Note: the PDK is modified. The flow below ran on ASAP7 with modified .lib files, in which the cells' delays, pin capacitances and power were randomly rescaled. The results are therefore not those of the original ASAP7. The other PDK files (.lef, .gds, wire RC) are unchanged.

<file path="config.mk">
export PLATFORM = asap7
export DESIGN_NAME = req_dsc_rd_dma_flat
export DESIGN_NICKNAME = d
export VERILOG_FILES = /design/src/rtl/req_dsc_rd_dma_if.sv /design/src/rtl/req_dsc_rd_dma.sv /design/src/flat_wrapper.sv
export SDC_FILE = /design/constraint.sdc
export NUM_CORES = 1
export LEC_CHECK = 0
export BUFFER_PORTS_ARGS = -buffer_cell BUFx2_ASAP7_75t_R
export CAP_MARGIN = 30
export CORE_ASPECT_RATIO = 0.5
export CORE_MARGIN = 2
export CORE_UTILIZATION = 52
export CORNER = TC
export DETAILED_ROUTE_END_ITERATION = 8
export GPL_TIMING_DRIVEN = 1
export PLACE_DENSITY = 0.83
export SYNTH_ARGS = -nofsm -noshare
export SYNTH_HDL_FRONTEND = slang
export SYNTH_SLANG_ARGS = --single-unit
export TC_NLDM_LIB_FILES = /design/modified/asap7sc7p5t_AO_RVT_TT_nldm_211120.lib /design/modified/asap7sc7p5t_INVBUF_RVT_TT_nldm_220122.lib /design/modified/asap7sc7p5t_OA_RVT_TT_nldm_211120.lib /design/modified/asap7sc7p5t_SIMPLE_RVT_TT_nldm_211120.lib /design/modified/asap7sc7p5t_SEQ_RVT_TT_nldm_220123.lib
</file>
<file path="constraint.sdc">
# times in ps, capacitances in fF
create_clock -name clk -period 800 [get_ports clk]
set_input_delay 120 -clock clk [delete_from_list [all_inputs] [get_ports clk]]
set_output_delay 120 -clock clk [all_outputs]
set_load 2 [all_outputs]
</file>
<file path="src/rtl/req_dsc_rd_dma_if.sv">
// req_dsc_rd_dma_if: command, AXI read-channel and descriptor-stream signals of the descriptor read DMA.
// The master modport is the DMA side; the slave modport is the surrounding system.
interface req_dsc_rd_dma_if;
   logic [31:0] s_dsc_cmd_baseaddr;
   logic [15:0] s_dsc_cmd_num;
   logic        s_dsc_cmd_valid;
   logic        s_dsc_cmd_ready;
   logic [31:0] m_axi_araddr;
   logic [1:0]  m_axi_arburst;
   logic [7:0]  m_axi_arlen;
   logic [2:0]  m_axi_arsize;
   logic        m_axi_arvalid;
   logic        m_axi_arready;
   logic [63:0] m_axi_rdata;
   logic [1:0]  m_axi_rresp;
   logic        m_axi_rlast;
   logic        m_axi_rvalid;
   logic        m_axi_rready;
   logic [63:0] m_dsc_data;
   logic        m_dsc_last;
   logic        m_dsc_valid;
   logic        m_dsc_ready;
   logic        dma_done;
   logic [1:0]  dma_err;
   modport master (
      input  s_dsc_cmd_baseaddr, s_dsc_cmd_num, s_dsc_cmd_valid, m_axi_arready,
             m_axi_rdata, m_axi_rresp, m_axi_rlast, m_axi_rvalid, m_dsc_ready,
      output s_dsc_cmd_ready, m_axi_araddr, m_axi_arburst, m_axi_arlen, m_axi_arsize,
             m_axi_arvalid, m_axi_rready, m_dsc_data, m_dsc_last, m_dsc_valid, dma_done, dma_err
   );
   modport slave (
      output s_dsc_cmd_baseaddr, s_dsc_cmd_num, s_dsc_cmd_valid, m_axi_arready,
             m_axi_rdata, m_axi_rresp, m_axi_rlast, m_axi_rvalid, m_dsc_ready,
      input  s_dsc_cmd_ready, m_axi_araddr, m_axi_arburst, m_axi_arlen, m_axi_arsize,
             m_axi_arvalid, m_axi_rready, m_dsc_data, m_dsc_last, m_dsc_valid, dma_done, dma_err
   );
endinterface

</file>
<file path="src/rtl/req_dsc_rd_dma.sv">
// req_dsc_rd_dma: fetches 64-bit request descriptors over AXI read, one INCR burst at a time,
// bursts capped at max_burst_len beats and never crossing a 4KB boundary.
module req_dsc_rd_dma #(
   parameter int max_burst_len = 16
) (
   input logic        clk,
   input logic        rst_n,
   req_dsc_rd_dma_if.master bus
);
   typedef enum logic [1:0] {IDLE, AR, R, DONE} state_t;
   state_t      r_state, w_next;
   logic [31:0] r_addr, w_naddr;
   logic [15:0] r_rem, w_nrem, w_b4k, w_bcap, w_blen;
   logic [7:0]  r_arlen, r_cnt;
   logic [8:0]  w_cur;
   logic [1:0]  r_err;
   logic        w_ld, w_beat, w_fin, w_eob, w_unused;
   assign w_ld   = r_state == IDLE && bus.s_dsc_cmd_valid;
   assign w_beat = r_state == R && bus.m_axi_rvalid && bus.m_dsc_ready;
   assign w_fin  = r_cnt == r_arlen;
   assign w_eob  = w_beat && w_fin;
   assign w_cur  = {1'b0, r_arlen} + 9'd1;
   // Next burst is sized from the address/remaining count it will start with, so araddr/arlen
   // are ready the cycle arvalid rises.
   assign w_naddr  = w_ld ? {bus.s_dsc_cmd_baseaddr[31:3], 3'b000} : r_addr + {20'd0, w_cur, 3'b000};
   assign w_nrem   = w_ld ? bus.s_dsc_cmd_num : r_rem - {7'd0, w_cur};
   assign w_b4k    = 16'd512 - {7'd0, w_naddr[11:3]};
   assign w_bcap   = w_nrem < 16'(max_burst_len) ? w_nrem : 16'(max_burst_len);
   assign w_blen   = w_bcap < w_b4k ? w_bcap : w_b4k;
   assign w_unused = &{1'b0, bus.s_dsc_cmd_baseaddr[2:0]};
   always_comb begin
      w_next = r_state;
      case (r_state)
         IDLE:    w_next = !bus.s_dsc_cmd_valid ? IDLE : bus.s_dsc_cmd_num == 16'd0 ? DONE : AR;
         AR:      w_next = bus.m_axi_arready ? R : AR;
         R:       w_next = !w_eob ? R : w_nrem == 16'd0 ? DONE : AR;
         default: w_next = IDLE;
      endcase
   end
   always_ff @(posedge clk or negedge rst_n) begin
      if (!rst_n) begin
         r_state <= IDLE;
         r_cnt   <= 8'd0;
         r_err   <= 2'b00;
      end else begin
         r_state <= w_next;
         r_cnt   <= r_state != R ? 8'd0 : w_beat ? r_cnt + 8'd1 : r_cnt;
         r_err   <= w_ld ? 2'b00 : r_err | {w_beat && (bus.m_axi_rlast != w_fin), w_beat && bus.m_axi_rresp != 2'b00};
      end
   end
   always_ff @(posedge clk) begin
      if (w_ld || w_eob) begin
         r_addr  <= w_naddr;
         r_rem   <= w_nrem;
         r_arlen <= 8'(w_blen - 16'd1);
      end
   end
   assign bus.s_dsc_cmd_ready = r_state == IDLE;
   assign bus.m_axi_araddr    = r_addr;
   assign bus.m_axi_arlen     = r_arlen;
   assign bus.m_axi_arburst   = 2'b01;
   assign bus.m_axi_arsize    = 3'b011;
   assign bus.m_axi_arvalid   = r_state == AR;
   assign bus.m_axi_rready    = r_state == R && bus.m_dsc_ready;
   assign bus.m_dsc_valid     = r_state == R && bus.m_axi_rvalid;
   assign bus.m_dsc_data      = bus.m_axi_rdata;
   assign bus.m_dsc_last      = r_state == R && w_fin && r_rem == {7'd0, w_cur};
   assign bus.dma_done        = r_state == DONE;
   assign bus.dma_err         = r_err;
endmodule
</file>
<file path="src/flat_wrapper.sv">
// flat-port wrapper written by rule: the top's interface ports become plain ports
module req_dsc_rd_dma_flat 
#(
   parameter int max_burst_len = 16
)
  (clk, rst_n, bus_s_dsc_cmd_baseaddr, bus_s_dsc_cmd_num, bus_s_dsc_cmd_valid, bus_m_axi_arready, bus_m_axi_rdata, bus_m_axi_rresp, bus_m_axi_rlast, bus_m_axi_rvalid, bus_m_dsc_ready, bus_s_dsc_cmd_ready, bus_m_axi_araddr, bus_m_axi_arburst, bus_m_axi_arlen, bus_m_axi_arsize, bus_m_axi_arvalid, bus_m_axi_rready, bus_m_dsc_data, bus_m_dsc_last, bus_m_dsc_valid, bus_dma_done, bus_dma_err);
  req_dsc_rd_dma_if bus_i ();
  input logic clk;
  input logic rst_n;
  input wire logic [$bits(bus_i.s_dsc_cmd_baseaddr)-1:0] bus_s_dsc_cmd_baseaddr;
  input wire logic [$bits(bus_i.s_dsc_cmd_num)-1:0] bus_s_dsc_cmd_num;
  input wire logic [$bits(bus_i.s_dsc_cmd_valid)-1:0] bus_s_dsc_cmd_valid;
  input wire logic [$bits(bus_i.m_axi_arready)-1:0] bus_m_axi_arready;
  input wire logic [$bits(bus_i.m_axi_rdata)-1:0] bus_m_axi_rdata;
  input wire logic [$bits(bus_i.m_axi_rresp)-1:0] bus_m_axi_rresp;
  input wire logic [$bits(bus_i.m_axi_rlast)-1:0] bus_m_axi_rlast;
  input wire logic [$bits(bus_i.m_axi_rvalid)-1:0] bus_m_axi_rvalid;
  input wire logic [$bits(bus_i.m_dsc_ready)-1:0] bus_m_dsc_ready;
  output wire logic [$bits(bus_i.s_dsc_cmd_ready)-1:0] bus_s_dsc_cmd_ready;
  output wire logic [$bits(bus_i.m_axi_araddr)-1:0] bus_m_axi_araddr;
  output wire logic [$bits(bus_i.m_axi_arburst)-1:0] bus_m_axi_arburst;
  output wire logic [$bits(bus_i.m_axi_arlen)-1:0] bus_m_axi_arlen;
  output wire logic [$bits(bus_i.m_axi_arsize)-1:0] bus_m_axi_arsize;
  output wire logic [$bits(bus_i.m_axi_arvalid)-1:0] bus_m_axi_arvalid;
  output wire logic [$bits(bus_i.m_axi_rready)-1:0] bus_m_axi_rready;
  output wire logic [$bits(bus_i.m_dsc_data)-1:0] bus_m_dsc_data;
  output wire logic [$bits(bus_i.m_dsc_last)-1:0] bus_m_dsc_last;
  output wire logic [$bits(bus_i.m_dsc_valid)-1:0] bus_m_dsc_valid;
  output wire logic [$bits(bus_i.dma_done)-1:0] bus_dma_done;
  output wire logic [$bits(bus_i.dma_err)-1:0] bus_dma_err;
  assign bus_i.s_dsc_cmd_baseaddr = bus_s_dsc_cmd_baseaddr;
  assign bus_i.s_dsc_cmd_num = bus_s_dsc_cmd_num;
  assign bus_i.s_dsc_cmd_valid = bus_s_dsc_cmd_valid;
  assign bus_i.m_axi_arready = bus_m_axi_arready;
  assign bus_i.m_axi_rdata = bus_m_axi_rdata;
  assign bus_i.m_axi_rresp = bus_m_axi_rresp;
  assign bus_i.m_axi_rlast = bus_m_axi_rlast;
  assign bus_i.m_axi_rvalid = bus_m_axi_rvalid;
  assign bus_i.m_dsc_ready = bus_m_dsc_ready;
  assign bus_s_dsc_cmd_ready = bus_i.s_dsc_cmd_ready;
  assign bus_m_axi_araddr = bus_i.m_axi_araddr;
  assign bus_m_axi_arburst = bus_i.m_axi_arburst;
  assign bus_m_axi_arlen = bus_i.m_axi_arlen;
  assign bus_m_axi_arsize = bus_i.m_axi_arsize;
  assign bus_m_axi_arvalid = bus_i.m_axi_arvalid;
  assign bus_m_axi_rready = bus_i.m_axi_rready;
  assign bus_m_dsc_data = bus_i.m_dsc_data;
  assign bus_m_dsc_last = bus_i.m_dsc_last;
  assign bus_m_dsc_valid = bus_i.m_dsc_valid;
  assign bus_dma_done = bus_i.dma_done;
  assign bus_dma_err = bus_i.dma_err;
  req_dsc_rd_dma #(.max_burst_len(max_burst_len)) u_core (.clk(clk), .rst_n(rst_n), .bus(bus_i));
endmodule
</file>
<file path="asap7_excerpts/config.mk">
# From asap7/config.mk (excerpt)
# The design's config.mk overrides what is set with ?=.
export DONT_USE_CELLS          = *x1p*_ASAP7* *xp*_ASAP7*
export DONT_USE_CELLS          += SDF* ICG*
export PLACE_DENSITY ?= 0.60
export MIN_ROUTING_LAYER       ?= M2
export MIN_CLK_ROUTING_LAYER   ?= M4
export MAX_ROUTING_LAYER       ?= M7
</file>
<file path="asap7_excerpts/tech.lef">
# From asap7/lef/asap7_tech_1x_201209.lef (excerpt)
LAYER M2
  TYPE ROUTING ;
  DIRECTION HORIZONTAL ;
  WIDTH 0.018 ;
  PITCH 0.045 0.036 ;
END M2
LAYER M3
  TYPE ROUTING ;
  DIRECTION VERTICAL ;
  PITCH 0.036 ;
  WIDTH 0.018 ;
END M3
LAYER M4
  TYPE ROUTING ;
  DIRECTION HORIZONTAL ;
  PITCH 0.048 ;
  WIDTH 0.024 ;
END M4
LAYER M5
  TYPE ROUTING ;
  DIRECTION VERTICAL ;
  PITCH 0.048 ;
  WIDTH 0.024 ;
END M5
LAYER M6
  TYPE ROUTING ;
  DIRECTION HORIZONTAL ;
  PITCH 0.064 ;
  WIDTH 0.032 ;
END M6
LAYER M7
  TYPE ROUTING ;
  DIRECTION VERTICAL ;
  PITCH 0.064 ;
  WIDTH 0.032 ;
  TYPE ROUTING ;
  DIRECTION VERTICAL ;
END M7
# From asap7/lef/asap7sc7p5t_28_R_1x_220121a.lef (excerpt)
SITE asap7sc7p5t
  CLASS CORE ;
  SIZE 0.054 BY 0.270 ;
END asap7sc7p5t
</file>
<file path="asap7_excerpts/setRC.tcl">
# From asap7/setRC.tcl (excerpt)
# Resistance in kohm and capacitance in fF, per um of wire. Final timing uses extracted values instead.
set_layer_rc -layer M2 -resistance 4.62311E-02 -capacitance 1.84542E-01
set_layer_rc -layer M3 -resistance 3.63251E-02 -capacitance 1.53955E-01
set_layer_rc -layer M4 -resistance 2.03083E-02 -capacitance 1.89434E-01
set_layer_rc -layer M5 -resistance 1.93005E-02 -capacitance 1.71593E-01
set_layer_rc -layer M6 -resistance 1.18619E-02 -capacitance 1.76146E-01
set_layer_rc -layer M7 -resistance 1.25311E-02 -capacitance 1.47030E-01
set_wire_rc -signal -resistance 3.23151E-02 -capacitance 1.73323E-01
set_wire_rc -clock -resistance 5.13971E-02 -capacitance 1.44549E-01
</file>
<file path="asap7_excerpts/modified/cells.lib">
/* modified .lib: these are not the original PDK's values */
/* Excerpt of the modified library that the flow read. Cells: for some kinds of gate, the type with
   the most total area after synthesis of run 1. It also covers part of the worst setup path after
   synthesis of run 1. Some of that path's arcs have their delay table, with only the index points
   near the path's slews and loads. Of an arc's conditions, only those that set its delay on the
   path are kept. Further tables are examples, with their first few index points only. All files
   have the units and conditions of the first. Everything else is left out. */
/* /design/modified/asap7sc7p5t_AO_RVT_TT_nldm_211120.lib (modified) */
library (asap7sc7p5t_AO_RVT_TT_nldm_211120) {
  delay_model : table_lookup;
  capacitive_load_unit (1,ff);
  leakage_power_unit : "1pW";
  time_unit : "1ps";
  voltage_unit : "1V";
  nom_voltage : 0.7;
  lu_table_template (delay_template_7x7_x1) {
    variable_1 : input_net_transition;
    variable_2 : total_output_net_capacitance;
  }
  cell (AO21x1_ASAP7_75t_R) {
    area : 0.08748;
    leakage_power () {
      value : 134.68;
    }
    pin (Y) {
      direction : output;
      function : "(A1 * A2) + (B)";
      max_capacitance : 46.08;
    }
    pin (A1) {
      direction : input;
      capacitance : 0.600507;
    }
    pin (A2) {
      direction : input;
      capacitance : 0.615622;
    }
    pin (B) {
      direction : input;
      capacitance : 0.616396;
    }
  }
  cell (AOI21x1_ASAP7_75t_R) {
    area : 0.11664;
    pin (Y) {
      direction : output;
      function : "(!A1 * !B) + (!A2 * !B)";
      max_capacitance : 23.04;
      timing () {
        related_pin : "B";
        timing_sense : negative_unate;
        timing_type : combinational;
        when : "(A1 * !A2)";
        cell_fall (delay_template_7x7_x1) {
          index_1 ("10, 20, 40");
          index_2 ("1.44, 2.88");
          values ( \
            "9.49604, 12.9636", \
            "12.3876, 16.1038", \
            "16.4602, 21.5379" \
          );
        }
      }
    }
    pin (A1) {
      direction : input;
      capacitance : 1.20152;
    }
    pin (A2) {
      direction : input;
      capacitance : 1.04035;
    }
    pin (B) {
      direction : input;
      capacitance : 1.22512;
    }
  }
}
/* /design/modified/asap7sc7p5t_INVBUF_RVT_TT_nldm_220122.lib (modified) */
library (asap7sc7p5t_INVBUF_RVT_TT_nldm_211120) {
  lu_table_template (delay_template_7x7_x1) {
    variable_1 : input_net_transition;
    variable_2 : total_output_net_capacitance;
  }
  power_lut_template (power_template_7x7_x1) {
    variable_1 : input_transition_time;
    variable_2 : total_output_net_capacitance;
  }
  cell (BUFx2_ASAP7_75t_R) {
    area : 0.0729;
    leakage_power () {
      value : 211.46;
    }
    pin (Y) {
      direction : output;
      function : "A";
      max_capacitance : 92.16;
      timing () {
        related_pin : "A";
        timing_sense : positive_unate;
        timing_type : combinational;
        cell_rise (delay_template_7x7_x1) {
          index_1 ("20, 40");
          index_2 ("2.88, 5.76, 11.52");
          values ( \
            "16.8399, 20.8132, 28.4063", \
            "20.4864, 24.5011, 32.1268" \
          );
        }
      }
      internal_power () {
        related_pin : "A";
        rise_power (power_template_7x7_x1) {
          index_1 ("5, 10");
          index_2 ("1.44, 2.88");
          values ( \
            "0.177269, 0.185746", \
            "0.173551, 0.181324" \
          );
        }
      }
    }
    pin (A) {
      direction : input;
      capacitance : 0.566336;
    }
  }
  cell (INVx1_ASAP7_75t_R) {
    area : 0.04374;
    leakage_power () {
      value : 49.624;
    }
    pin (Y) {
      direction : output;
      function : "!A";
      max_capacitance : 46.08;
      timing () {
        related_pin : "A";
        timing_sense : negative_unate;
        timing_type : combinational;
        cell_fall (delay_template_7x7_x1) {
          index_1 ("20, 40, 80, 160");
          index_2 ("0.72, 1.44, 2.88, 5.76, 11.52");
          values ( \
            "6.4679, 8.55955, 11.7771, 17.7261, 29.6954", \
            "8.49216, 11.4065, 15.7332, 22.4314, 34.3392", \
            "11.1088, 15.1795, 21.2458, 30.1712, 43.5432", \
            "14.4118, 19.9929, 28.3939, 40.7861, 58.9627" \
          );
        }
      }
    }
    pin (A) {
      direction : input;
      capacitance : 0.923693;
    }
  }
}
/* /design/modified/asap7sc7p5t_OA_RVT_TT_nldm_211120.lib (modified) */
library (asap7sc7p5t_OA_RVT_TT_nldm_211120) {
  lu_table_template (delay_template_7x7_x1) {
    variable_1 : input_net_transition;
    variable_2 : total_output_net_capacitance;
  }
  cell (OA21x2_ASAP7_75t_R) {
    area : 0.10206;
    leakage_power () {
      value : 213.386;
    }
    pin (Y) {
      direction : output;
      function : "(A1 * B) + (A2 * B)";
      max_capacitance : 92.16;
      timing () {
        related_pin : "A2";
        timing_sense : positive_unate;
        timing_type : combinational;
        cell_rise (delay_template_7x7_x1) {
          index_1 ("5, 10, 20");
          index_2 ("1.44, 2.88");
          values ( \
            "20.4887, 24.1613", \
            "21.9589, 25.6327", \
            "25.0815, 28.7889" \
          );
        }
      }
    }
    pin (A1) {
      direction : input;
      capacitance : 0.63234;
    }
    pin (A2) {
      direction : input;
      capacitance : 0.666776;
    }
    pin (B) {
      direction : input;
      capacitance : 0.652826;
    }
  }
}
/* /design/modified/asap7sc7p5t_SIMPLE_RVT_TT_nldm_211120.lib (modified) */
library (asap7sc7p5t_SIMPLE_RVT_TT_nldm_211120) {
  lu_table_template (delay_template_7x7_x1) {
    variable_1 : input_net_transition;
    variable_2 : total_output_net_capacitance;
  }
  power_lut_template (power_template_7x7_x1) {
    variable_1 : input_transition_time;
    variable_2 : total_output_net_capacitance;
  }
  cell (AND2x2_ASAP7_75t_R) {
    area : 0.08748;
    leakage_power () {
      value : 112.34;
    }
    pin (Y) {
      direction : output;
      function : "(A * B)";
      max_capacitance : 92.16;
      timing () {
        related_pin : "A";
        timing_sense : positive_unate;
        timing_type : combinational;
        cell_rise (delay_template_7x7_x1) {
          index_1 ("5, 10");
          index_2 ("1.44, 2.88, 5.76");
          values ( \
            "21.1913, 25.099, 31.8882", \
            "22.5123, 26.4082, 33.2235" \
          );
        }
      }
    }
    pin (A) {
      direction : input;
      capacitance : 0.628324;
    }
    pin (B) {
      direction : input;
      capacitance : 0.684219;
    }
  }
  cell (FAx1_ASAP7_75t_R) {
    area : 0.20412;
    leakage_power () {
      value : 316.162;
    }
    pin (CON) {
      direction : output;
      function : "(!A * !B) + (!A * !CI) + (!B * !CI)";
      max_capacitance : 46.08;
      timing () {
        related_pin : "B";
        timing_sense : negative_unate;
        timing_type : combinational;
        when : "(!A * CI)";
        cell_rise (delay_template_7x7_x1) {
          index_1 ("20, 40, 80");
          index_2 ("0.72, 1.44");
          values ( \
            "28.6952, 35.4063", \
            "35.7925, 42.6233", \
            "46.5887, 55.6159" \
          );
        }
      }
    }
    pin (SN) {
      direction : output;
      function : "(A * B * !CI) + (A * !B * CI) + (!A * B * CI) + (!A * !B * !CI)";
      max_capacitance : 46.08;
    }
    pin (A) {
      direction : input;
      capacitance : 2.63082;
    }
    pin (B) {
      direction : input;
      capacitance : 2.87526;
    }
    pin (CI) {
      direction : input;
      capacitance : 2.15202;
    }
  }
  cell (NAND2x1_ASAP7_75t_R) {
    area : 0.08748;
    leakage_power () {
      value : 110.395;
    }
    pin (Y) {
      direction : output;
      function : "(!A) + (!B)";
      max_capacitance : 46.08;
      timing () {
        related_pin : "A";
        timing_sense : negative_unate;
        timing_type : combinational;
        cell_rise (delay_template_7x7_x1) {
          index_1 ("5, 10, 20");
          index_2 ("0.72, 1.44, 2.88");
          values ( \
            "10.5846, 13.6081, 19.5053", \
            "12.3343, 15.4571, 21.3345", \
            "16.0657, 19.1296, 25.0799" \
          );
        }
      }
    }
    pin (A) {
      direction : input;
      capacitance : 1.0694;
    }
    pin (B) {
      direction : input;
      capacitance : 1.06956;
    }
  }
  cell (NOR2x1_ASAP7_75t_R) {
    area : 0.08748;
    leakage_power () {
      value : 127.197;
    }
    pin (Y) {
      direction : output;
      function : "(!A * !B)";
      max_capacitance : 46.08;
      timing () {
        related_pin : "A";
        timing_sense : negative_unate;
        timing_type : combinational;
        cell_rise (delay_template_7x7_x1) {
          index_1 ("5, 10, 20");
          index_2 ("0.72, 1.44, 2.88");
          values ( \
            "7.59685, 9.89336, 14.4175", \
            "8.8276, 11.1422, 15.6899", \
            "10.7817, 13.3573, 17.9294" \
          );
        }
      }
    }
    pin (A) {
      direction : input;
      capacitance : 1.1015;
    }
    pin (B) {
      direction : input;
      capacitance : 1.1189;
    }
  }
  cell (OR3x1_ASAP7_75t_R) {
    area : 0.08748;
    leakage_power () {
      value : 136.325;
    }
    pin (Y) {
      direction : output;
      function : "(A) + (B) + (C)";
      max_capacitance : 46.08;
      timing () {
        related_pin : "C";
        timing_sense : positive_unate;
        timing_type : combinational;
        cell_fall (delay_template_7x7_x1) {
          index_1 ("20, 40");
          index_2 ("2.88, 5.76, 11.52");
          values ( \
            "48.8159, 61.1711, 84.1332", \
            "53.333, 65.6534, 88.6631" \
          );
        }
      }
    }
    pin (A) {
      direction : input;
      capacitance : 0.780792;
    }
    pin (B) {
      direction : input;
      capacitance : 0.730042;
    }
    pin (C) {
      direction : input;
      capacitance : 0.730419;
    }
  }
  cell (TIEHIx1_ASAP7_75t_R) {
    area : 0.04374;
    leakage_power () {
      value : 1.0522;
    }
    pin (H) {
      direction : output;
      function : "1";
    }
  }
  cell (XNOR2x2_ASAP7_75t_R) {
    area : 0.16038;
    leakage_power () {
      value : 307.498;
    }
    pin (Y) {
      direction : output;
      function : "(A * B) + (!A * !B)";
      max_capacitance : 92.16;
      timing () {
        related_pin : "A";
        timing_sense : negative_unate;
        timing_type : combinational;
        when : "!B";
        cell_fall (delay_template_7x7_x1) {
          index_1 ("10, 20, 40, 80");
          index_2 ("2.88, 5.76");
          values ( \
            "43.7518, 50.3847", \
            "47.2135, 53.8527", \
            "52.4393, 59.0871", \
            "59.7318, 66.3637" \
          );
        }
      }
      internal_power () {
        related_pin : "B";
        when : "!A";
        rise_power (power_template_7x7_x1) {
          index_1 ("5, 10");
          index_2 ("1.44, 2.88");
          values ( \
            "0.700258, 0.711466", \
            "0.694597, 0.70534" \
          );
        }
      }
    }
    pin (A) {
      direction : input;
      capacitance : 1.06019;
    }
    pin (B) {
      direction : input;
      capacitance : 1.02498;
    }
  }
}
/* /design/modified/asap7sc7p5t_SEQ_RVT_TT_nldm_220123.lib (modified) */
library (asap7sc7p5t_SEQ_RVT_TT_nldm_220123) {
  lu_table_template (delay_template_7x7) {
    variable_1 : input_net_transition;
    variable_2 : total_output_net_capacitance;
  }
  power_lut_template (passive_power_template_7x1) {
    variable_1 : input_transition_time;
  }
  cell (DFFHQNx1_ASAP7_75t_R) {
    area : 0.2916;
    leakage_power () {
      value : 367.579;
    }
    pin (QN) {
      direction : output;
      function : "IQN";
      max_capacitance : 46.08;
      timing () {
        related_pin : "CLK";
        timing_sense : non_unate;
        timing_type : rising_edge;
        cell_rise (delay_template_7x7) {
          index_1 ("5, 10, 20");
          index_2 ("2.88, 5.76");
          values ( \
            "50.1437, 61.3221", \
            "51.5994, 62.7762", \
            "54.3367, 65.5145" \
          );
        }
      }
    }
    pin (CLK) {
      direction : input;
      capacitance : 0.655136;
      internal_power () {
        when : "(!D * !QN)";
        fall_power (passive_power_template_7x1) {
          index_1 ("5, 10");
          values ( \
            "0.59679, 0.593221" \
          );
        }
      }
    }
    pin (D) {
      direction : input;
      capacitance : 0.771174;
    }
    ff (IQN,IQNN) {
      clocked_on : "CLK";
      next_state : "!D";
    }
  }
}
</file>
(results with the modified .lib)
; The excerpt's cells in the synthesized netlist of run 1
[synth_cell_usage]
columns = lib_cell, n, total_area_um2
row1 = DFFHQNx1, 50, 14.580
row2 = BUFx2, 108, 7.873
row3 = XNOR2x2, 44, 7.057
row4 = AO21x1, 56, 4.899
row5 = OA21x2, 48, 4.899
row6 = AND2x2, 44, 3.849
row7 = NAND2x1, 38, 3.324
row8 = INVx1, 73, 3.193
row9 = OR3x1, 28, 2.449
row10 = NOR2x1, 27, 2.362
row11 = FAx1, 5, 1.021
row12 = AOI21x1, 6, 0.700
row13 = TIEHIx1, 1, 0.044
row14 = types not in the excerpt (31), 205, 28.533
row15 = all cells, 733, 84.783

; Worst setup path after synthesis of run 1, arc by arc
; Ideal clock, no wire load.
[synth_launch]
path_kind = reg2reg
launch_clk_at_ps = 0.0
[synth_path_arcs]
columns = lib_cell, pins, edge_in_out, input_slew_ps, fanout, load_cap_fF, arc_delay_ps, out_arrival_ps
row1 = DFFHQNx1, CLK -> QN, rise -> rise, 0.0, 5, 4.11, 53.4, 53.4
row2 = BUFx2, A -> Y, rise -> rise, 39.7, 10, 10.01, 30.1, 83.5
row3 = XNOR2x2, A -> Y, rise -> fall, 31.4, 3, 4.71, 54.4, 137.9
row4 = FAx1, B -> CON, fall -> rise, 25.6, 1, 0.92, 32.6, 170.5
row5 = INVx1, A -> Y, rise -> fall, 45.5, 3, 3.57, 18.2, 188.7
row6 = OR3x1, A -> Y, fall -> fall, 21.2, 1, 0.95, 37.4, 226.1
row7 = AOI221x1, B1 -> Y, fall -> rise, 16.6, 2, 2.16, 22.9, 249.0
row8 = AOI21x1, B -> Y, rise -> fall, 37.8, 2, 1.65, 16.7, 265.7
row9 = OA222x2, C2 -> Y, fall -> fall, 19.3, 3, 2.34, 38.0, 303.7
row10 = OA21x2, A2 -> Y, fall -> fall, 16.7, 1, 0.67, 25.4, 329.1
row11 = OA21x2, A2 -> Y, fall -> fall, 8.9, 1, 2.15, 26.5, 355.6
row12 = FAx1, CI -> CON, fall -> rise, 14.2, 2, 1.52, 31.7, 387.4
row13 = INVx1, A -> Y, rise -> fall, 56.0, 3, 1.97, 14.7, 402.1
row14 = OR5x1, D -> Y, fall -> fall, 16.5, 3, 2.55, 68.7, 470.8
row15 = OR3x1, C -> Y, fall -> fall, 35.1, 5, 3.54, 55.1, 525.9
row16 = OR4x1, C -> Y, fall -> fall, 36.7, 4, 3.17, 64.8, 590.7
row17 = OR3x1, C -> Y, fall -> fall, 36.9, 4, 3.30, 54.4, 645.1
row18 = OR4x1, D -> Y, fall -> fall, 34.8, 1, 0.91, 51.8, 696.9
row19 = XNOR2x2, B -> Y, fall -> rise, 19.0, 1, 0.67, 34.3, 731.2
row20 = OA21x2, A2 -> Y, rise -> rise, 10.5, 1, 0.77, 20.4, 751.6
[synth_path_end]
arrival_ps = 751.6
t_required_ps = 783.9
slack_ps = 32.3

(results with the modified .lib)
==> results.md, run 1 <==
- Vias in the first global route: slightly above 6000
- Peak supply drop: 1090 uV
- Fin util: 0.570
- CTS tree: done
- Detailed-routing wirelength on M2: about 670 um
- Post-place instance area: roughly 87 sq um
- Top_reg_cell synth: DFFHQNx1
- First-pass GRT wire length: around 3000 um
- Synthesized-area fraction occupied by adder cells: 0.0198
- Post-synthesis compound-gate area fraction: 0.244
- # diodes: 0
- Slew HR: 0.303
- Total Power: 206 uW
- Required time worst endpoint: between 800 and 900 ps
- Worst Setup Start Kind: flip-flop
- Remaining DRCs: 0
- # setup viols final: 0
- Drt pass-1 iters: 4
- Postcts setup bufs: 0
- Post_cts resized: 0
- DR vias: between 6000 and 7000
- Multi-input logic area: 54.0 sq um
- Final wirelength: around 2000 um
- Drt initial violations: around 210
- Sequential Area: 19.1 sq um
- Setup ws final: between 20 and 30 ps
- Chip height: approximately 13 um
- Async set-reset flop share out of synthesis: 0.194
- Hold Path Class: reg2reg
- Maximum fanout along the worst path: 5
- Tot GR Track Use: 0.0828
- Synth Cell Area: 84.8 sq um
- Worst setup EP type: flip-flop
- Clock latency on the worst-skew pair: 43 ps
- Post-Synthesis Cells: 733
- GPL Wtd Cong: 0.600
- H-tree Lvls: 3
- Maximum clock path buffer count: 2
- RSZ-0062 raised after global routing: false
- Placement row count: 32
- Yosys cell types: 44
- Clock Tree Root: BUFx4
- Dpl ws: about 34 ps
- Die area: ~290 sq um
- Core area: ~160 sq um
- Status: finished clean
- Share of layout cells above drive strength 1: 0.445
- Synthesized area per cell: ~0.12 sq um
- Ys Warns: 1
- Die W: around 22 um
- Largest family of logic cells by synthesized area: simple AND/OR/NAND/NOR gates
- Final hold vios: 0
- DR WL M4: just under 300 um
- WS Path Type: reg2reg
- Pins over their slew limit: 0
- Setup TNS: 0 ps
- #FFs+latches synth: 62
- CTS sink cnt: 62
- Leakage: 127 nW
- Overflow after GRT: 0
- Register area share after synthesis: 0.226
- Final #Nets: roughly 880
- Num ports: approximately 240
- Slew @ Worst Pin: about 220 ps
- Routed vias/inst: ~8.0
- Filler cell count: 841
- Max Clock Freq: roughly 1300 MHz
- Starting Density: 0.546
- Xor/xnor share of the synthesized area: 0.0985
- Total power per unit cell area: about 2300 nW/um^2
- Fin area: 88.5 sq um
- WL/cell: between 2 and 2.5 um
- Post-synthesis simple-gate area fraction: 0.275
- Crit path time final: around 770 ps
- Skew final: about 3.4 ps
- CTS Buf Count: 9
- Max-Cap Viols: 0
- Largest net degree at the start of global routing: 70
- Tcrit/Tclk final: 0.964
- Port buffer count: approximately 100
- Dpl hpwl: 1610 um
- Crit path DAT: 805 ps
- Layout area overhead: 4.44%
- M3 WL: a little over 900 um
- Cts hold-fix bufs: 0
- Number of routed nets with antenna violations: 0
- Clock-pin slew on the worst setup and hold paths: 20 ps
per-layer routing:
metal  part of all wire  GRT usage  up-vias
M1                    -          -     2447
M2                 0.33      0.171     3437
M3                 0.45      0.162      518
M4                 0.15     0.0401      163
M5                0.060     0.0305       14
M6               0.0050    0.00252        0
M7                    0          0        -
critical path, cell delays in order, from the launching register on:
cell,delay [ps]
DFFHQNx1,50
XNOR2x2,53
FAx1,35
INVx1,20
OR3x1,40
AOI221x1,24
AOI21x1,18
OA222x2,41
OA21x2,28
OA21x2,28
FAx1,35
INVx1,18
OR5x1,74
OR3x1,59
OR4x1,69
OR3x1,57
OR4x1,53
XNOR2x2,35
OA21x2,21
Yosys cell counts (10+ instances only):
master | number | area (sq um)
OA211x2 | 18 | 2.10
AO21x1 | 56 | 4.90
XNOR2x2 | 44 | 7.06
AND2x2 | 44 | 3.85
OA31x2 | 11 | 2.41
OAI21x1 | 10 | 1.17
OA21x2 | 48 | 4.90
NAND2x1 | 38 | 3.32
NOR2x1 | 27 | 2.36
DFFASRHQNx1 | 12 | 4.55
OR4x1 | 18 | 1.84
DFFHQNx1 | 50 | 14.6
AND3x1 | 28 | 2.45
INVx1 | 73 | 3.19
OR3x1 | 28 | 2.45
OR5x1 | 11 | 1.28
OR2x2 | 27 | 2.36
BUFx2 | 108 | 7.87
sequential cells by signal (all words and copies together) (netlist names):
signal                   flops
u_core.bus.dma_err           2
u_core.bus.m_axi_araddr     29
u_core.bus.m_axi_arlen       5
u_core.r_cnt                 8
u_core.r_rem                16
u_core.r_state               2
report_power, final:
group | switching, mW | internal [mW]
logic | 0.00878 | 0.0159
registers | 0.00732 | 0.0979
clock network | 0.0514 | 0.0248
total | 0.0675 | 0.139
path summary, 6_finish.rpt:
| check | slack, ps | depth (start not counted) | startpoint | to |
|---|---|---|---|---|
| setup / recovery | 29 | 18 | u_core.bus.m_axi_arlen[1] | u_core.bus.m_axi_araddr[31] |
| hold / removal | 63 | 2 | u_core.bus.dma_err[0] | u_core.bus.dma_err[0] |
| setup reg to reg | 29 | 18 | u_core.bus.m_axi_arlen[1] | u_core.bus.m_axi_araddr[31] |
| hold reg to reg | 63 | 2 | u_core.bus.dma_err[0] | u_core.bus.dma_err[0] |
| max in group asynchronous | 711 | 1 | rst_n | u_core.r_state[0] |
| min in group asynchronous | 74 | 1 | rst_n | u_core.r_cnt[2] |
cell usage in the layout, fill, tap and decap left out, types with 5 or more instances in the layout:
cell	n
BUFx2	98
INVx1	73
AO21x1	56
DFFHQNx1	50
OA21x2	48
XNOR2x2	44
AND2x2	44
NAND2x1	38
OR3x1	28
AND3x1	28
OR2x2	27
NOR2x1	27
OR4x1	18
OA211x2	18
TIEHIx1	15
DFFASRHQNx1	12
OR5x1	11
OA31x2	11
OAI21x1	10
AND4x1	9
BUFx4	9
BUFx3	8
NOR3x1	7
XOR2x2	7
AOI21x1	6
AO31x2	6
AND5x1	5
MAJx2	5
AO221x1	5
FAx1	5
TIELOx1	5
per-stage QoR:
step | hold WS (ps) | cells
finish | 63.4 | 826
global route | 65.7 | 826
CTS | 63.9 | 826
detailed placement | 64.2 | 810
global placement | 64.2 | 810
floorplan | 59.7 | 751
layout make-up:
cell class,count,share of cell area
Timing Repair Buffer,107,0.0902
Inverter,73,0.0361
Sequential cell,62,0.216
Clock buffer,9,0.0104
Tie cell,20,0.00988
Clock inverter,7,0.00642
Multi-Input combinational cell,484,0.610
Tap cell,64,0.0211
cells by family (layout without fill, tap and decap cells):
family / Yosys count / in the layout
flip-flops: 62 / 62
AND/OR/NAND/NOR: 247 / 247
XOR/XNOR: 52 / 52
other: 2 / 20
AO/OA/AOI/OAI: 175 / 175
adder cells (fa/ha/maj): 10 / 10
buffers and inverters: 185 / 196
Note: power is estimated with default switching activity, not from simulation.
==> run 2, diff against run 1 <==
--- a/config.mk
+++ b/config.mk
@@ -5,11 +5,12 @@
 export SDC_FILE = /design/constraint.sdc
 export NUM_CORES = 1
 export LEC_CHECK = 0
+export ABC_AREA = 1
 export BUFFER_PORTS_ARGS = -buffer_cell BUFx2_ASAP7_75t_R
 export CAP_MARGIN = 30
 export CORE_ASPECT_RATIO = 0.5
 export CORE_MARGIN = 2
-export CORE_UTILIZATION = 52
+export CORE_UTILIZATION = 53
 export CORNER = TC
 export DETAILED_ROUTE_END_ITERATION = 8
 export GPL_TIMING_DRIVEN = 1
==> constraint.sdc (replaced) <==
# times in ps, capacitances in fF
create_clock -name clk -period 800 [get_ports clk]
set_input_delay 120 -clock clk [delete_from_list [all_inputs] [get_ports clk]]
set_output_delay 120 -clock clk [all_outputs]
set_load 10 [all_outputs]
(results with the modified .lib)
==> run 2 against run 1 <==
Against the previous run:
- final cell count increased by 19%
- clock skew is 0.32 ps higher
- critical endpoint is now u_core.bus.m_axi_araddr[30]
- critical path depth rose by 13
- first-iteration DRC count fell by 43%
- via count increased by 7.6%
- utilization up 2.3 points
- area after synthesis increased by 7.6%
- routed wire length up 4.9%
- hold slack worse by 15 ps
- fmax shrank 1.2%
- largest cell class unchanged
- count of clock-buffer cells in the layout stayed put
- flip-flop and latch count unchanged
==> results.md, run 2 <==
- Synthesized area per cell: ~0.11 sq um
- CP dominant cell by count: NOR2x1
- #FFs+latches synth: 62
- WP buf/inv: 7
- Worst Setup Start Kind: flip-flop
- Synth Cell Area: between 90 and 100 sq um
- Most frequent cells in the layout: INVx1 (163), NOR2x1 (146), BUFx2 (98), AO21x1 (65), AOI21x1 (56)
- Starting Density: 0.554
- Remaining DRCs: 0
- Core area: 165 sq um
- Hold Path Class: reg2reg
- Layout area overhead: 7.02%
- Crit path DAT: 810 ps
- Drt initial violations: 120
- Critical Path Max Stage Delay: approximately 64 ps
- First-pass GRT wire length: between 3000 and 4000 um
- Ys Warns: 1
- Leading post-synthesis cells by instance count: INVx1 (164), NOR2x1 (148), BUFx2 (98)
- Final wirelength: roughly 2100 um
- Async set-reset flop share out of synthesis: 0.194
- Detailed-routing wirelength on M2: roughly 700 um
- Max Clock Freq: 1280 MHz
- Num ports: approximately 240
- Register area share after synthesis: 0.210
- M3 WL: slightly below 1000 um
- Synth top area share: 0.160
- Die W: ~23 um
- Worst hold margin: between 40 and 50 ps
- Area leader, netlist: DFFHQNx1
- Dpl hpwl: between 1500 and 2000 um
- DR WL M4: between 200 and 300 um
- Number of routed nets with antenna violations: 0
- Top cells by area, synth: DFFHQNx1 (16%), NOR2x1 (14%), INVx1 (7.9%), BUFx2 (7.8%), AOI21x1 (7.2%)
- WS Path Type: reg2reg
- Maximum clock path buffer count: 2
- Pins over their slew limit: 0
- WL/cell: around 2.1 um
- Largest register FFs: 29
- Overflow after GRT: 0
- GPL Wtd Cong: ~0.59
- CTS tree: done
- Chip height: between 10 and 15 um
- Clock Tree Root: BUFx4
- # setup viols final: 0
- CP max-delay cell: OR5x1
- Filler cell count: 840
- Die area: roughly 300 sq um
- DR vias: around 7100
- Worst setup EP type: flip-flop
- H-tree Lvls: 3
- Post-Synthesis Cells: 863
- Clock-pin slew on the worst setup and hold paths: 21 ps
- # diodes: 0
- Vias in the first global route: about 6600
- Maximum fanout along the worst path: 4
- Placement row count: 33
- Share of layout cells above drive strength 1: 0.264
- Clock latency on the worst-skew pair: 43 ps
- Yosys cell types: 41
- CTS Buf Count: 9
- Final #Nets: between 1000 and 1500
- Max-Cap Viols: 0
- Top_reg_cell synth: DFFHQNx1
- Slew HR: 0.511
- Largest net degree at the start of global routing: 50
- Fin util: 0.593
- Final hold vios: 0
- CTS sink cnt: 62
- Port buffer count: ~100
- Required time worst endpoint: roughly 830 ps
- Drt pass-1 iters: 3
- Slew @ Worst Pin: between 150 and 200 ps
- Most common cell after layout, fill and taps aside: INVx1
- Routed vias/inst: between 7 and 8
- Skew final: about 3.7 ps
- Crit path time final: between 700 and 800 ps
- Tot GR Track Use: 0.0833
- Cts hold-fix bufs: 0
- Tcrit/Tclk final: 0.976
- Status: finished clean
- Most frequent cell after synthesis: INVx1
- Delay-heaviest family, CP: simple AND/OR/NAND/NOR gates
==> run 2: per-stage QoR <==
step	worst slack, ps	cells	TNS [ps]	cell area [sq um]
2_1_floorplan	-3.52	881	-3.52	92.1
3_3_place_gp	15.9	957	0	94.7
4_1_cts	5.86	973	0	96.2
3_5_place_dp	9.36	957	0	94.7
6_report	19.2	986	0	97.6
5_1_grt	-6.14	986	-8.03	97.6
==> run 2: final timing paths <==
check	from	endpoint	slack, ps	depth (start not counted)
worst max-delay path	u_core.bus.m_axi_arlen[1]	u_core.bus.m_axi_araddr[30]	19	31
worst min-delay path	u_core.bus.m_axi_araddr[18]	u_core.bus.m_axi_araddr[18]	48	1
worst max register to register	u_core.bus.m_axi_arlen[1]	u_core.bus.m_axi_araddr[30]	19	31
worst min register to register	u_core.bus.m_axi_araddr[18]	u_core.bus.m_axi_araddr[18]	48	1
max in group asynchronous	rst_n	u_core.r_cnt[2]	708	1
min in group asynchronous	rst_n	u_core.r_cnt[1]	75	1
==> run 2: routing by layer <==
metal	share of wire	track usage
M5	0.059	0.0306
M3	0.47	0.166
M4	0.14	0.0313
M2	0.33	0.176
M6	0.0029	0.00262
M7	0	0
==> run 2: timing repair <==
action	4_1_cts	5_1_grt
hold endpoints to repair	0	0
setup buffers	0	13
setup endpoints to repair	0	2
gates resized for setup	0	4
==> run 2: kinds of logic (layout without fill, tap and decap cells) <==
| group | Yosys count | after routing | share of synthesized area |
|---|---|---|---|
| simple gates | 305 | 305 | 0.338 |
| buf+inv | 270 | 309 | 0.166 |
| compound gates | 193 | 193 | 0.228 |
| flops | 62 | 62 | 0.210 |
| xor+xnor | 25 | 25 | 0.0440 |
| fa+ha+maj | 6 | 6 | 0.0126 |
| other cells | 2 | 20 | 0.000959 |
==> run 2: layout make-up <==
class                      instances  area, sq um  share of cell area
multi-input combinational        529         57.2               0.586
sequential                        62         19.1               0.196
clock buffer                       9        0.919             0.00941
inverter                         167         7.38              0.0756
timing repair buffer             126         9.59              0.0983
clock inverter                     7        0.598             0.00612
tap                               66         1.92              0.0197
tie                               20        0.875             0.00896
Power of run 2 is left out: the tool's default activity adds up to more than one toggle a clock period on the data nets, which glitch-free logic cannot reach.
==> run 3, diff against run 2 <==
--- a/config.mk
+++ b/config.mk
@@ -14,7 +14,9 @@
 export CORNER = TC
 export DETAILED_ROUTE_END_ITERATION = 8
 export GPL_TIMING_DRIVEN = 1
-export PLACE_DENSITY = 0.83
+export HOLD_SLACK_MARGIN = 6.0
+export PLACE_DENSITY = 0.85
+export SETUP_SLACK_MARGIN = 30.0
 export SYNTH_ARGS = -nofsm -noshare
 export SYNTH_HDL_FRONTEND = slang
 export SYNTH_SLANG_ARGS = --single-unit
(results with the modified .lib)
==> run 3 against run 2 <==
Against the previous run:
- global-route usage down 0.079 points
- fmax up 4.5%
- register-to-register slack better by 33 ps
- final cell count rose by 0.51%
- die area unchanged
- count of clock-buffer cells in the layout unchanged
- clock skew rose by 1.5 ps
- hold slack got worse by 1.1 ps
- non-clock buffer count rose by 5
- sequential share of layout area down 0.16 points
==> results.md, run 3 (synthesis results as in run 2) <==
- Status: finished clean
- Share of layout cells above drive strength 1: 0.270
- Final hold vios: 0
- R2R setup slack: between 50 and 60 ps
- Slew HR: 0.475
- First-pass GRT wire length: ~3200 um
- Vias in the first global route: around 6600
- Pins over their slew limit: 0
- CP Depth: 31
- Overflow after GRT: 0
- Setup TNS: 0 ps
- Layout area overhead: 7.91%
- WP buf/inv: 7
- Max Clock Freq: 1340 MHz
- Critical Path Max Stage Delay: ~58 ps
- Post-place instance area: about 95 sq um
- Dpl hpwl: 1700 um
- WL/cell: about 2.1 um
- Routed vias/inst: about 7.1
- Tcrit/Tclk final: 0.934
- Slew @ Worst Pin: around 170 ps
- CP max-delay cell: OR4x1
- Max-Cap Viols: 0
- Reg2Reg Depth: 31
- WS Path Type: reg2reg
- Port buffer count: 98
- Largest register FFs: 29
- Worst Setup Start Kind: flip-flop
- # diodes: 0
- CTS sink cnt: 62
- Most frequent cells in the layout: INVx1 (162), NOR2x1 (145), BUFx2 (98), AO21x1 (65), AOI21x1 (56)
- Final #Nets: 1046
- Die area: ~300 sq um
- Num ports: around 240
- Worst hold margin: approximately 47 ps
- Largest net degree at the start of global routing: 50
- RSZ-0062 raised after global routing: false
- CTS Buf Count: 9
- Clock latency on the worst-skew pair: 45 ps
- Most common cell after layout, fill and taps aside: INVx1
- Clock Tree Root: BUFx4
- Tot GR Track Use: 0.0825
- Drt initial violations: 170
- DR vias: a little over 7000
- CP dominant cell by count: NOR2x1
- Fin area: slightly below 100 sq um
- Final wirelength: 2080 um
- Remaining DRCs: 0
- Delay-heaviest family, CP: simple AND/OR/NAND/NOR gates
- Skew final: 5.27 ps
- Hold Path Class: reg2reg
- Maximum fanout along the worst path: 3
- Crit path time final: 747 ps
- Critical Path End: u_core.bus.m_axi_araddr[30]
- # setup viols final: 0
- H-tree Lvls: 3
- Core area: between 150 and 200 sq um
- GPL Wtd Cong: roughly 0.56
- Clock-pin slew on the worst setup and hold paths: 22 ps
- Placement row count: 33
- Chip height: between 10 and 15 um
- Worst setup EP type: flip-flop
- Setup crit start: u_core.bus.m_axi_arlen[0]
- CTS tree: done
- Maximum clock path buffer count: 2
- Die W: 22.6 um
- Drt pass-1 iters: 4
- Reg2reg start: u_core.bus.m_axi_arlen[0]
- Cts hold-fix bufs: 0
- Number of routed nets with antenna violations: 0
- Reg-to-Reg End: u_core.bus.m_axi_araddr[30]
- Required time worst endpoint: just over 800 ps
- Starting Density: 0.554
- Crit path DAT: just under 800 ps
==> run 3: cell count changes in the layout (fill, tap and decap cells not counted), sizes merged <==
| cell | previous run | this run |
|---|---|---|
| BUF | 135 | 140 |
==> run 3: how the worst min path moves through the flow <==
stage / startpoint / to / slack (ps) / depth (start not counted)
after floorplan: u_core.bus.m_axi_araddr[18] / u_core.bus.m_axi_araddr[18] / 46 / 1
after global placement: u_core.bus.m_axi_araddr[18] / u_core.bus.m_axi_araddr[18] / 47 / 1
after detailed placement: u_core.bus.m_axi_araddr[18] / u_core.bus.m_axi_araddr[18] / 48 / 1
after CTS: u_core.bus.m_axi_araddr[18] / u_core.bus.m_axi_araddr[18] / 48 / 1
after global routing: u_core.bus.m_axi_araddr[18] / u_core.bus.m_axi_araddr[18] / 50 / 1
final: u_core.bus.m_axi_araddr[18] / u_core.bus.m_axi_araddr[18] / 47 / 1
==> run 3: stage by stage <==
step,setup slack [ps],utilization,std cells
6_report,52.5,0.598,991
5_1_grt,27.7,0.598,991
4_1_cts,31.4,0.593,984
3_5_place_dp,-8.81,0.576,955
3_3_place_gp,2.27,0.574,954
2_1_floorplan,-2.95,-,881
==> run 3: cell type report <==
type | count | area (sq um)
clock inverters | 7 | 0.671
repair buffers | 131 | 10.3
well taps | 66 | 1.92
inverters | 167 | 7.39
flip-flops and latches | 62 | 19.1
clock buffers | 9 | 0.919
multi-input cells | 529 | 57.2
fillers | 843 | 66.1
tie cells | 20 | 0.875
==> run 3: worst register-to-register path, delay by kind of cell, from the launching register on <==
| kind | cells | stage delay, ps |
|---|---|---|
| simple gates | 15 | 366 |
| fa+ha+maj | 3 | 82 |
| buf+inv | 7 | 82 |
| xor+xnor | 2 | 78 |
| compound gates | 4 | 78 |
| flops | 1 | 49 |
==> run 3: per-layer routing <==
| metal | track usage | vias to the layer above | share of wire | wire [um] |
|---|---|---|---|---|
| M1 | - | 2747 | - | - |
| M2 | 0.172 | 3667 | 0.33 | 696 |
| M3 | 0.169 | 470 | 0.48 | 998 |
| M4 | 0.0290 | 185 | 0.12 | 256 |
| M5 | 0.0299 | 12 | 0.059 | 123 |
| M6 | 0.00242 | 0 | 0.0029 | 6 |
| M7 | 0 | - | 0 | 0 |
==> run 3: timing repair <==
item / CTS / global route
setup buffers: 13 / 7
gates resized for setup: 1 / 5
pin swaps: 15 / 14
setup endpoints to repair: 3 / 3
Power of run 3 is left out for the same reason.
